==> config.mk <==
export PLATFORM = ihp-sg13g2
export DESIGN_NAME = win_screen_ctrl
export DESIGN_NICKNAME = d
export VERILOG_FILES = /design/src/rtl/win_screen_pkg.sv /design/src/rtl/color_blend4.sv /design/src/rtl/win_screen_ctrl.sv
export SDC_FILE = /design/constraint.sdc
export NUM_CORES = 1
export LEC_CHECK = 0
export ABC_AREA = 1
export ABC_CLOCK_PERIOD_IN_PS = 1670
export BUFFER_PORTS_ARGS = -buffer_cell sg13g2_buf_2
export CORE_MARGIN = 20
export CORE_UTILIZATION = 48
export CTS_BUF_LIST = sg13g2_buf_8
export DETAILED_ROUTE_END_ITERATION = 8
export PLACE_DENSITY = 0.87
export SLEW_MARGIN = 15
export SYNTH_ARGS = -nofsm -noshare
export SYNTH_HDL_FRONTEND = slang
export SYNTH_SLANG_ARGS = --single-unit
export TNS_END_PERCENT = 10
==> constraint.sdc <==
create_clock -name vga_clk -period 1.67 [get_ports vga_clk]
set_clock_uncertainty 0.15 [all_clocks]
set_input_delay 0.167 -clock vga_clk [delete_from_list [all_inputs] [get_ports vga_clk]]
set_output_delay 0.167 -clock vga_clk [all_outputs]
set_load 0.005 [all_outputs]
==> src/rtl/win_screen_pkg.sv <==
// Shared types and constants for the win-screen overlay controller.
package win_screen_pkg;

  typedef enum logic [1:0] {
    S_IDLE,
    S_FADE_IN,
    S_HOLD,
    S_FADE_OUT
  } state_t;

  localparam logic [4:0] LEVEL_MAX = 5'd16;

endpackage

==> src/rtl/color_blend4.sv <==
// One 4-bit colour channel cross-faded between board and picture by a 0..16 level.
module color_blend4
  import win_screen_pkg::*;
(
  input  logic [3:0] pic,
  input  logic [3:0] board,
  input  logic [4:0] level,
  output logic [3:0] mix
);

  // The two weights always sum to 16, so the 9-bit sum tops out at 240.
  function automatic logic [3:0] blend(input logic [3:0] p, input logic [3:0] b,
                                       input logic [4:0] l);
    logic [8:0] acc;
    acc = 9'(p) * 9'(l) + 9'(b) * 9'(LEVEL_MAX - l);
    return 4'(acc >> 4);
  endfunction

  assign mix = blend(pic, board, level);

endmodule

==> src/rtl/win_screen_ctrl.sv <==
// Win-screen overlay: frame-synchronous level sequencer plus per-pixel blend.
// Define WIN_SCREEN_FADE_EN for gradual fade in/out; otherwise the picture cuts in and out.
module win_screen_ctrl
  import win_screen_pkg::*;
#(
  parameter int HOLD_FRAMES = 180,
  parameter int STEP_FRAMES = 2
) (
  input  logic       vga_clk,
  input  logic       reset,
  input  logic [9:0] DrawX,
  input  logic [9:0] DrawY,
  input  logic       blank,
  input  logic       win_req,
  input  logic       dismiss,
  input  logic [3:0] board_r,
  input  logic [3:0] board_g,
  input  logic [3:0] board_b,
  input  logic [3:0] pic_r,
  input  logic [3:0] pic_g,
  input  logic [3:0] pic_b,
  output logic [3:0] red,
  output logic [3:0] green,
  output logic [3:0] blue,
  output logic       overlay_active,
  output logic [4:0] level
);

  localparam int CNT_MAX = (HOLD_FRAMES > STEP_FRAMES) ? HOLD_FRAMES : STEP_FRAMES;
  localparam int CNT_W   = $clog2(CNT_MAX + 1);
  localparam logic [CNT_W-1:0] CNT_ONE   = 1;
  localparam logic [CNT_W-1:0] HOLD_LAST = CNT_W'(HOLD_FRAMES);
`ifdef WIN_SCREEN_FADE_EN
  localparam logic [CNT_W-1:0] STEP_LAST = CNT_W'(STEP_FRAMES);
`endif

  state_t           state;
  logic [CNT_W-1:0] cnt;
  logic [CNT_W-1:0] cnt_nxt;
  logic             origin;
  logic             origin_p0;
  logic             frame_tick;
  logic [3:0]       mix_r, mix_g, mix_b;

  assign origin         = (DrawX == 10'd0) && (DrawY == 10'd0);
  assign frame_tick     = origin && !origin_p0;
  assign cnt_nxt        = cnt + CNT_ONE;
  assign overlay_active = (state != S_IDLE);

  color_blend4 u_blend_r (.pic(pic_r), .board(board_r), .level(level), .mix(mix_r));
  color_blend4 u_blend_g (.pic(pic_g), .board(board_g), .level(level), .mix(mix_g));
  color_blend4 u_blend_b (.pic(pic_b), .board(board_b), .level(level), .mix(mix_b));

  always_ff @(posedge vga_clk) begin
    if (reset) begin
      state     <= S_IDLE;
      level     <= '0;
      cnt       <= '0;
      origin_p0 <= 1'b0;
      red       <= '0;
      green     <= '0;
      blue      <= '0;
    end else begin
      origin_p0 <= origin;
      // Output stage: blended pixel registered, forced black outside the visible area.
      red       <= blank ? mix_r : 4'd0;
      green     <= blank ? mix_g : 4'd0;
      blue      <= blank ? mix_b : 4'd0;

      case (state)
`ifdef WIN_SCREEN_FADE_EN
        S_IDLE: begin
          if (win_req) begin
            state <= S_FADE_IN;
            level <= '0;
            cnt   <= '0;
          end
        end
        S_FADE_IN: begin
          if (dismiss) begin
            state <= S_FADE_OUT;
            cnt   <= '0;
          end else if (frame_tick) begin
            if (cnt_nxt == STEP_LAST) begin
              cnt   <= '0;
              level <= level + 5'd1;
              if (level == LEVEL_MAX - 5'd1) state <= S_HOLD;
            end else begin
              cnt <= cnt_nxt;
            end
          end
        end
        S_HOLD: begin
          // Dismiss and expiry lead to the same full-level fade-out entry.
          if (dismiss || (frame_tick && cnt_nxt == HOLD_LAST)) begin
            state <= S_FADE_OUT;
            cnt   <= '0;
          end else if (frame_tick) begin
            cnt <= cnt_nxt;
          end
        end
        S_FADE_OUT: begin
          if (frame_tick) begin
            if (cnt_nxt == STEP_LAST) begin
              cnt <= '0;
              if (level <= 5'd1) begin
                state <= S_IDLE;
                level <= '0;
              end else begin
                level <= level - 5'd1;
              end
            end else begin
              cnt <= cnt_nxt;
            end
          end
        end
        default: state <= S_IDLE;
`else
        S_IDLE: begin
          if (win_req) begin
            state <= S_HOLD;
            cnt   <= '0;
          end
        end
        S_HOLD: begin
          // Level snaps to full on the first tick so the cut lands on a frame boundary.
          if (dismiss || (frame_tick && cnt_nxt == HOLD_LAST)) begin
            state <= S_IDLE;
            level <= '0;
            cnt   <= '0;
          end else if (frame_tick) begin
            level <= LEVEL_MAX;
            cnt   <= cnt_nxt;
          end
        end
        default: state <= S_IDLE;
`endif
      endcase
    end
  end

endmodule

==> flow_summary_export.csv, run 1 <==
group,metric,value,unit
global_routing,grt_pass1_vias,1158,
layout,nets,287,
worst_setup_path,crit_chain,"nand3_1, nor2_2, nand3_1, xnor2_1, nand3_1, nand2_2, nand2_2, nand2_2, nor3_1",
detailed_routing,routed_wl,4990,um
logic_synthesis,synth_top_area_cell,"dfrbpq_1",
logic_synthesis,synthTopCellsByArea,"dfrbpq_1 53%, nand2_1 12%, a21oi_1 7.6%, nor2_1 7.5%, nand2_2 3.1%",
clocking,cts_resized,0,
layout,final_cells,237,
clocking,h-tree-depth,2,
sta,min_period,1.45,ns
sta,setup_viol,0,
layout,drive_above_1_share,0.321,
detailed_routing,wire_per_inst,21.1,um
power,max-vdd-ir-drop,0.00216,V
sta,tightest_slew,0.201,ns
sta,hold_ws,0.00734,ns
detailed_routing,drc,0,
logic_synthesis,ys_warn_count,1,
floorplanning,die_w,107,um
worst_setup_path,worst-setup-path-type,"reg2reg",
detailed_routing,vias,1121,
floorplanning,taps,0,
worst_setup_path,critPathMaxFanout,7,
global_routing,grt_antenna_before_repair,0,
worst_setup_path,cp_num_buf_inv,0,
detailed_routing,drt_iter0_drc,53,
sta,fmaxAchievable,0.688,GHz
clocking,clock_latency,0.14,ns
logic_synthesis,yosys.cell_types.count,21,
worst_setup_path,cp.required,1.52,ns
placed_design,hpwl,4270,um
logic_synthesis,synthSimpleGateAreaFrac,0.307,
placed_design,dp_cells,231,
detailed_routing,viasPerCell,4.73,
logic_synthesis,synth_cells,147,
logic_synthesis,muxShareOfSynthArea,0,
clocking,postCtsSetupRepairBufs,0,
clocking,cts.sinks,23,
global_routing,grt_pass1_wl,7560,um
clocking,clock-root-buffer,"buf_8",
worst_setup_path,crit_path_end_kind,"register",
worst_setup_path,start_kind,"register",
placed_design,gp_congestion,0.453,
logic_synthesis,ys.flop_type,"dfrbpq_1",
logic_synthesis,synth_top_area_frac,0.527,
clocking,cts_tree,"done",
worst_setup_path,slowest_stage,"dfrbpq_1",
sta,drv_fanout,0,
sta,final.setup.worst_slack,0.217,ns
logic_synthesis,synth_compound_area_frac,0.0848,
logic_synthesis,yosysSeqAreaShare,0.527,
floorplanning,io_pins,67,
detailed_routing,dr.pass1.iters,4,
clocking,clk_pin_slew_worst_paths,0.03,ns
floorplanning,rows,16,
placed_design,placed_area,2860,um^2
sta,slew_headroom,0.920,
layout,antennaDiodeCount,0,
clocking,cts_inserted_buffers,5,
clocking,cts.path.max_buffers,2,
detailed_routing,antenna_left,0,
logic_synthesis,synth_area_per_cell,14.6,um^2
power,p_leak,79.0,nW
floorplanning,die_area,11400,um^2
sta,fin_crit_sh,0.870,
layout,final_area,2980,um^2
logic_synthesis,synth_seq_cells,23,
worst_setup_path,path_delay_family,"simple AND/OR/NAND/NOR gates",
worst_setup_path,cp_data_arrival_time,1.31,ns
min_path,worstHoldPathType,"in2reg",
worst_setup_path,cp_slowest_stage_delay,0.20,ns
logic_synthesis,synth_xor_area_frac,0.0204,
global_routing,overflow,0,
sta,rsz0062_at_grt,"no",
global_routing,grt_max_degree,9,
floorplanning,initial_core_util,0.534,
sta,drv_slew,0,
sta,finalHoldViolations,0,
floorplanning,fp.dieH,107,um
run_status,status,"complete, no violations",
placed_design,dp_slack,0.256,ns
placed_design,place.port_buffers,62,
layout,n_fill_cell,200,
layout,layout_commonest_cell,"buf_2",
power,power_density,415,nW/um^2
global_routing,grt_usage,0.0626,
logic_synthesis,synth_comb_area_leader,"simple AND/OR/NAND/NOR gates",
logic_synthesis,syn-cell-area,2140,um^2
layout,final_cell_mix,"62 x buf_2, 35 x nand2_1, 23 x dfrbpq_1, 23 x tiehi, 22 x nor2_1",
layout,area_growth,39.5,%
sta,fin_setup_tns,0,ns
job,maxCapViolCount,0,
floorplanning,fp.coreArea,4010,um^2
clocking,hold_buffers,0,
flip-flops by register name, indices dropped and copies added (netlist names):
signal	cells
cnt	8
blue	4
green	4
red	4
level	1
origin_p0	1
state	1
routing by layer:
| metal | vias up | track usage | wire (um) |
|---|---|---|---|
| Metal5 | - | 0 | 0 |
| Metal1 | 638 | - | - |
| Metal3 | 16 | 0.0898 | 2000 |
| Metal4 | 0 | 0 | 77 |
| Metal2 | 467 | 0.171 | 2910 |
stage by stage:
step | utilization | total power [mW]
final | 0.745 | 1.24
after global routing | 0.745 | 1.27
after CTS | 0.745 | 1.24
after detailed placement | 0.714 | 0.887
after global placement | 0.714 | 0.884
after floorplan | - | 0.830
path summary, 6_finish.rpt:
path,from,endpoint,slack (ns),cells past startpoint
max reg2reg,cnt[2],cnt[1],0.22,9
min,reset,state[1],0.007,2
min reg2reg,cnt[1],cnt[1],0.16,2
max,cnt[2],cnt[1],0.22,9
final cells by class:
| class | count | area, um^2 | share of cell area |
|---|---|---|---|
| Timing Repair Buffer | 66 | 591 | 0.198 |
| Multi-Input combinational cell | 104 | 882 | 0.295 |
| Clock buffer | 5 | 118 | 0.0395 |
| Clock inverter | 1 | 5.44 | 0.00182 |
| Inverter | 11 | 65.3 | 0.0219 |
| Sequential cell | 23 | 1130 | 0.378 |
| Tie cell | 27 | 196 | 0.0657 |
kinds of logic after synthesis:
| family | count (synthesis) |
|---|---|
| flip-flops | 23 |
| AND/OR/NAND/NOR | 81 |
| XOR/XNOR | 3 |
| buffers and inverters | 18 |
| other | 2 |
| AO/OA/AOI/OAI | 20 |
worst reg2reg max path: cells and delay by family, from the launching register on:
kind | cells | stage delay [ns]
AND/OR/NAND/NOR | 8 | 0.82
flip-flops | 1 | 0.20
XOR/XNOR | 1 | 0.15
synth_stat cells (all sizes together), types with 2 or more instances:
master,n
nor3,7
buf,7
nand2,41
nor2,23
a21oi,18
dfrbpq,23
nand3,6
o21ai,2
inv,11
xnor2,2
power breakdown:
group	switching (mW)	internal, mW	total (mW)
sequential	0.00672	0.771	0.778
combinational	0.0527	0.0522	0.105
clock	0.132	0.222	0.355
total	0.192	1.05	1.24
Power figures use the tool's default switching activity.
==> run 2, diff against run 1 <==
HOLD_SLACK_MARGIN = 0.1   (was not set)
==> flow_summary_export.csv, run 2 (same netlist as run 1, synthesis figures left out) <==
group,metric,value,unit
global_routing,overflow,0,
layout,nets,316,
floorplanning,initial_core_util,0.534,
placed_design,placed_area,2860,um^2
run_status,status,"complete, no violations",
clocking,cts.sinks,23,
layout,top_register,"cnt",
global_routing,grt_antenna_before_repair,0,
worst_setup_path,crit_path_end_kind,"register",
layout,drive_above_1_share,0.289,
sta,rsz0062_at_grt,"no",
worst_setup_path,path_delay_family,"buffers and inverters",
worst_setup_path,cp_slowest_stage_delay,0.40,ns
sta,fmaxAchievable,0.636,GHz
placed_design,gp_congestion,0.453,
global_routing,grt_pass1_wl,10100,um
power,power_frac_seq,0.603,
floorplanning,rows,16,
layout,fin_util,0.857,
detailed_routing,drc,0,
power,power_density,376,nW/um^2
sta,slew_headroom,0.925,
detailed_routing,viasPerCell,5.23,
power,p_leak,66.2,nW
clocking,clock-root-buffer,"buf_8",
global_routing,grt_usage,0.0852,
placed_design,dp_slack,0.256,ns
power,switchingPower,213,uW
sta,final.setup.worst_slack,0.0983,ns
global_routing,grt_max_degree,9,
worst_setup_path,crit_path_frequent_cell,"dlygate4sd3_1",
placed_design,dp_cells,231,
floorplanning,die_area,11400,um^2
detailed_routing,dr.pass1.iters,4,
layout,layout_commonest_cell,"buf_2",
clocking,cts.path.max_buffers,2,
floorplanning,fp.coreArea,4010,um^2
sta,tightest_slew,0.189,ns
worst_setup_path,cp.required,1.54,ns
clocking,h-tree-depth,2,
worst_setup_path,cp_data_arrival_time,1.44,ns
sta,drv_fanout,0,
layout,final_cells,266,
placed_design,hpwl,4270,um
placed_design,place.port_buffers,62,
worst_setup_path,worst-setup-path-type,"in2reg",
layout,final_area,3430,um^2
layout,antennaDiodeCount,0,
worst_setup_path,critPathMaxFanout,5,
layout,largest_reg_flops,8,
clocking,cts_tree,"done",
job,maxCapViolCount,0,
floorplanning,io_pins,67,
floorplanning,fp.dieH,107,um
power,combPwrFrac,0.116,
sta,min_period,1.57,ns
worst_setup_path,crit_chain,"dlygate4sd3_1, buf_2, inv_1, nand2_2, buf_1, a21oi_1, dlygate4sd3_1",
detailed_routing,wire_per_inst,26.0,um
sta,fin_crit_sh,0.941,
min_path,worstHoldPathType,"in2reg",
global_routing,grt_pass1_vias,1388,
power,max-vdd-ir-drop,0.00451,V
detailed_routing,routed_wl,6920,um
power,power_switching_share,0.165,
sta,finalHoldViolations,0,
layout,n_fill_cell,143,
clocking,cts_inserted_buffers,5,
sta,fin_setup_tns,0,ns
worst_setup_path,start_kind,"input pin",
detailed_routing,vias,1392,
power,p_int,1.08,mW
sta,setup_viol,0,
worst_setup_path,cp_num_buf_inv,5,
layout,area_growth,60.6,%
sta,drv_slew,0,
clocking,clock_latency,0.14,ns
floorplanning,taps,0,
clocking,clk_pin_slew_worst_paths,0.03,ns
detailed_routing,drt_iter0_drc,101,
worst_setup_path,slowest_stage,"dlygate4sd3_1",
floorplanning,die_w,107,um
detailed_routing,antenna_left,0,
power,pwr-share-clk,0.280,
layout,final_cell_mix,"62 x buf_2, 34 x nand2_1, 26 x dlygate4sd3_1",
## run 2: cell count changes in the layout (fill, tap and decap cells not counted)
cell | previous run | this run
buf_1 | 4 | 7
dlygate4sd3_1 | 0 | 26
nand2_1 | 35 | 34
nand2_2 | 6 | 7
## run 2: final timing paths
| path | startpoint | to | slack, ns | cells after the start |
|---|---|---|---|---|
| max | reset | red[2] | 0.1 | 7 |
| min | dismiss | state[1] | 0.11 | 4 |
| max reg2reg | cnt[0] | cnt[5] | 0.23 | 9 |
| min reg2reg | cnt[1] | cnt[1] | 0.16 | 2 |
## run 2: final cells by class
cell class	instances	area, um^2	share of cell area
flip-flops and latches	23	1130	0.328
repair buffers	95	1040	0.302
multi-input cells	104	885	0.258
tie cells	27	196	0.0571
clock buffers	5	118	0.0343
inverters	11	65.3	0.0190
clock inverters	1	5.44	0.00158
## run 2: metrics by stage
| stage | power, mW | hold slack, ns |
|---|---|---|
| 6_report | 1.29 | 0.114 |
| 5_1_grt | 1.32 | 0.150 |
| 4_1_cts | 1.28 | 0.118 |
| 3_5_place_dp | 0.887 | 0.148 |
| 3_3_place_gp | 0.884 | 0.151 |
| 2_1_floorplan | 0.830 | 0.0697 |
## run 2: per-layer routing
| layer | routed length, um | GRT usage | share of wire |
|---|---|---|---|
| Metal4 | 348 | 0.00784 | 0.050 |
| Metal2 | 3860 | 0.238 | 0.56 |
| Metal5 | 2 | 0 | 0.00029 |
| Metal3 | 2710 | 0.112 | 0.39 |
## run 2: tightest hold or removal path, stage by stage
cell	delay (ns)
buf_2	0.06
nor2_1	0.05
nand2_2	0.05
a21oi_1	0.05
## run 2: power by group through the flow
stage,Sequential [mW],Combinational [mW],Clock (mW)
final,0.778,0.150,0.362
after global routing,0.779,0.163,0.380
after CTS,0.778,0.138,0.359
after detailed placement,0.784,0.104,0
after global placement,0.783,0.101,0
after floorplan,0.783,0.0465,0
## run 2: what timing repair did
item	CTS	global route
hold buffers	26	0
hold endpoints to repair	14	0
setup buffers	0	3
resized for setup	0	1
endpoints found under the setup margin	0	6
==> run 3, diff against run 2 <==
CORE_UTILIZATION = 30   (was 48)
PLACE_DENSITY = 0.6   (was 0.87)
==> flow_summary_export.csv, run 3 (same netlist as run 1, synthesis figures left out) <==
group,metric,value,unit
layout,layout_commonest_cell,"buf_2",
floorplanning,fp.dieH,124,um
sta,slew_headroom,0.916,
layout,final_cell_mix,"62 x buf_2, 35 x nand2_1, 26 x dlygate4sd3_1",
layout,largest_reg_flops,8,
sta,finalHoldViolations,0,
floorplanning,initial_core_util,0.321,
placed_design,hpwl,4100,um
layout,nets,313,
floorplanning,fp.coreArea,6670,um^2
clocking,cts_resized,0,
power,power_density,374,nW/um^2
detailed_routing,wire_per_inst,19.6,um
sta,tightest_slew,0.209,ns
sta,rsz0062_at_grt,"no",
clocking,h-tree-depth,2,
sta,drv_slew,0,
global_routing,grt_usage,0.0468,
sta,fin_crit_sh,0.945,
sta,drv_fanout,0,
power,pwr-share-clk,0.280,
sta,setup_viol,0,
placed_design,gp_congestion,0.541,
detailed_routing,vias,1203,
detailed_routing,drt_iter0_drc,50,
power,p_int,1.08,mW
power,combPwrFrac,0.110,
detailed_routing,antenna_left,0,
clocking,cts.sinks,23,
clocking,cts.path.max_buffers,2,
worst_setup_path,slowest_stage,"dlygate4sd3_1",
power,max-vdd-ir-drop,0.00551,V
detailed_routing,viasPerCell,4.57,
detailed_routing,drc,0,
floorplanning,io_pins,67,
global_routing,overflow,0,
job,maxCapViolCount,0,
worst_setup_path,r2r_cells,5,
worst_setup_path,crit_start,"reset",
worst_setup_path,cp_num_cells,6,
global_routing,grt_pass1_wl,7980,um
clocking,cts_inserted_buffers,5,
layout,top_register,"cnt",
worst_setup_path,cp_slowest_stage_delay,0.40,ns
clocking,clk_pin_slew_worst_paths,0.03,ns
clocking,clock-root-buffer,"buf_8",
run_status,status,"complete, no violations",
worst_setup_path,critPathMaxFanout,8,
power,p_leak,224,nW
min_path,worstHoldPathType,"in2reg",
global_routing,grt_antenna_before_repair,0,
layout,n_fill_cell,403,
floorplanning,rows,21,
floorplanning,die_area,15500,um^2
worst_setup_path,r2r-end,"green[0]",
layout,fin_util,0.511,
sta,fin_setup_tns,0,ns
clocking,cts_tree,"done",
worst_setup_path,crit_path_end_kind,"register",
floorplanning,taps,0,
worst_setup_path,start_kind,"input pin",
detailed_routing,dr.pass1.iters,4,
worst_setup_path,cp.required,1.54,ns
clocking,clock_latency,0.14,ns
worst_setup_path,worst-setup-path-type,"in2reg",
worst_setup_path,crit_path_frequent_cell,"dlygate4sd3_1",
floorplanning,die_w,124,um
power,power_switching_share,0.155,
sta,min_period,1.58,ns
global_routing,grt_pass1_vias,1230,
worst_setup_path,r2r_start,"level[4]",
worst_setup_path,cp_num_buf_inv,4,
detailed_routing,routed_wl,5160,um
placed_design,place.port_buffers,62,
layout,drive_above_1_share,0.289,
power,power_frac_seq,0.609,
layout,antennaDiodeCount,0,
worst_setup_path,crit_end,"green[0]",
power,switchingPower,198,uW
worst_setup_path,cp_data_arrival_time,1.45,ns
worst_setup_path,path_delay_family,"buffers and inverters",
global_routing,grt_max_degree,9,
worst_setup_path,worst-r2r-setup-slack,0.27,ns
layout,area_growth,59.4,%
worst_setup_path,crit_chain,"dlygate4sd3_1, buf_2, inv_1, nand2_1, a21oi_1, dlygate4sd3_1",
sta,fmaxAchievable,0.634,GHz
[run 3: cell types whose count changed in the layout (fill, tap and decap cells not counted), sizes merged]
| cell | before | now |
|---|---|---|
| buf | 74 | 71 |
[run 3: worst register-to-register path: stages, from the launching register on]
cell and delay, ns:
dfrbpq_1 0.17, buf_1 0.18, buf_1 0.20, nand2_1 0.08, a21oi_1 0.10, dlygate4sd3_1 0.40
[run 3: how the worst min path moves through the flow]
stage / to / cells after the start / startpoint / slack (ns)
floorplan: level[4] / 1 / reset / 0.07
global placement: cnt[1] / 2 / cnt[1] / 0.15
CTS: state[1] / 4 / dismiss / 0.12
detailed placement: level[4] / 2 / reset / 0.15
global route: state[1] / 4 / dismiss / 0.13
finish: origin_p0 / 5 / DrawX[7] / 0.13
[run 3: power groups by stage]
stage	Clock (mW)	Combinational [mW]	Sequential [mW]
2_1_floorplan	0	0.0465	0.783
3_3_place_gp	0	0.104	0.783
3_5_place_dp	0	0.104	0.783
4_1_cts	0.367	0.140	0.777
5_1_grt	0.384	0.155	0.778
6_report	0.357	0.141	0.777
[run 3: final cells by class]
class,instances,area (um^2),share of cell area
Sequential cell,23,1130,0.330
Timing Repair Buffer,92,1020,0.298
Multi-Input combinational cell,104,882,0.259
Tie cell,27,196,0.0575
Clock buffer,5,118,0.0346
Inverter,11,65.3,0.0192
Clock inverter,1,5.44,0.00160
[run 3: through the flow]
stage	power, mW	cell area [um^2]	hold WS (ns)	instances	setup WS [ns]
6_report	1.27	3410	0.128	263	0.0921
5_1_grt	1.32	3410	0.133	263	0.0243
4_1_cts	1.28	3410	0.124	263	0.119
3_5_place_dp	0.887	2860	0.148	231	0.224
3_3_place_gp	0.887	2860	0.150	231	0.240
2_1_floorplan	0.830	2320	0.0697	172	0.467
[run 3: layer usage]
metal | GRT usage | vias to the layer above | wire, um
Metal5 | 0 | - | 0
Metal4 | 0 | 0 | 93
Metal3 | 0.0710 | 14 | 2210
Metal2 | 0.123 | 500 | 2860
Metal1 | - | 689 | -
[run 3: what timing repair did]
action                                 4_1_cts  5_1_grt
hold buffers                                26        0
setup buffers                                0        0
endpoints found under the hold margin       14        0
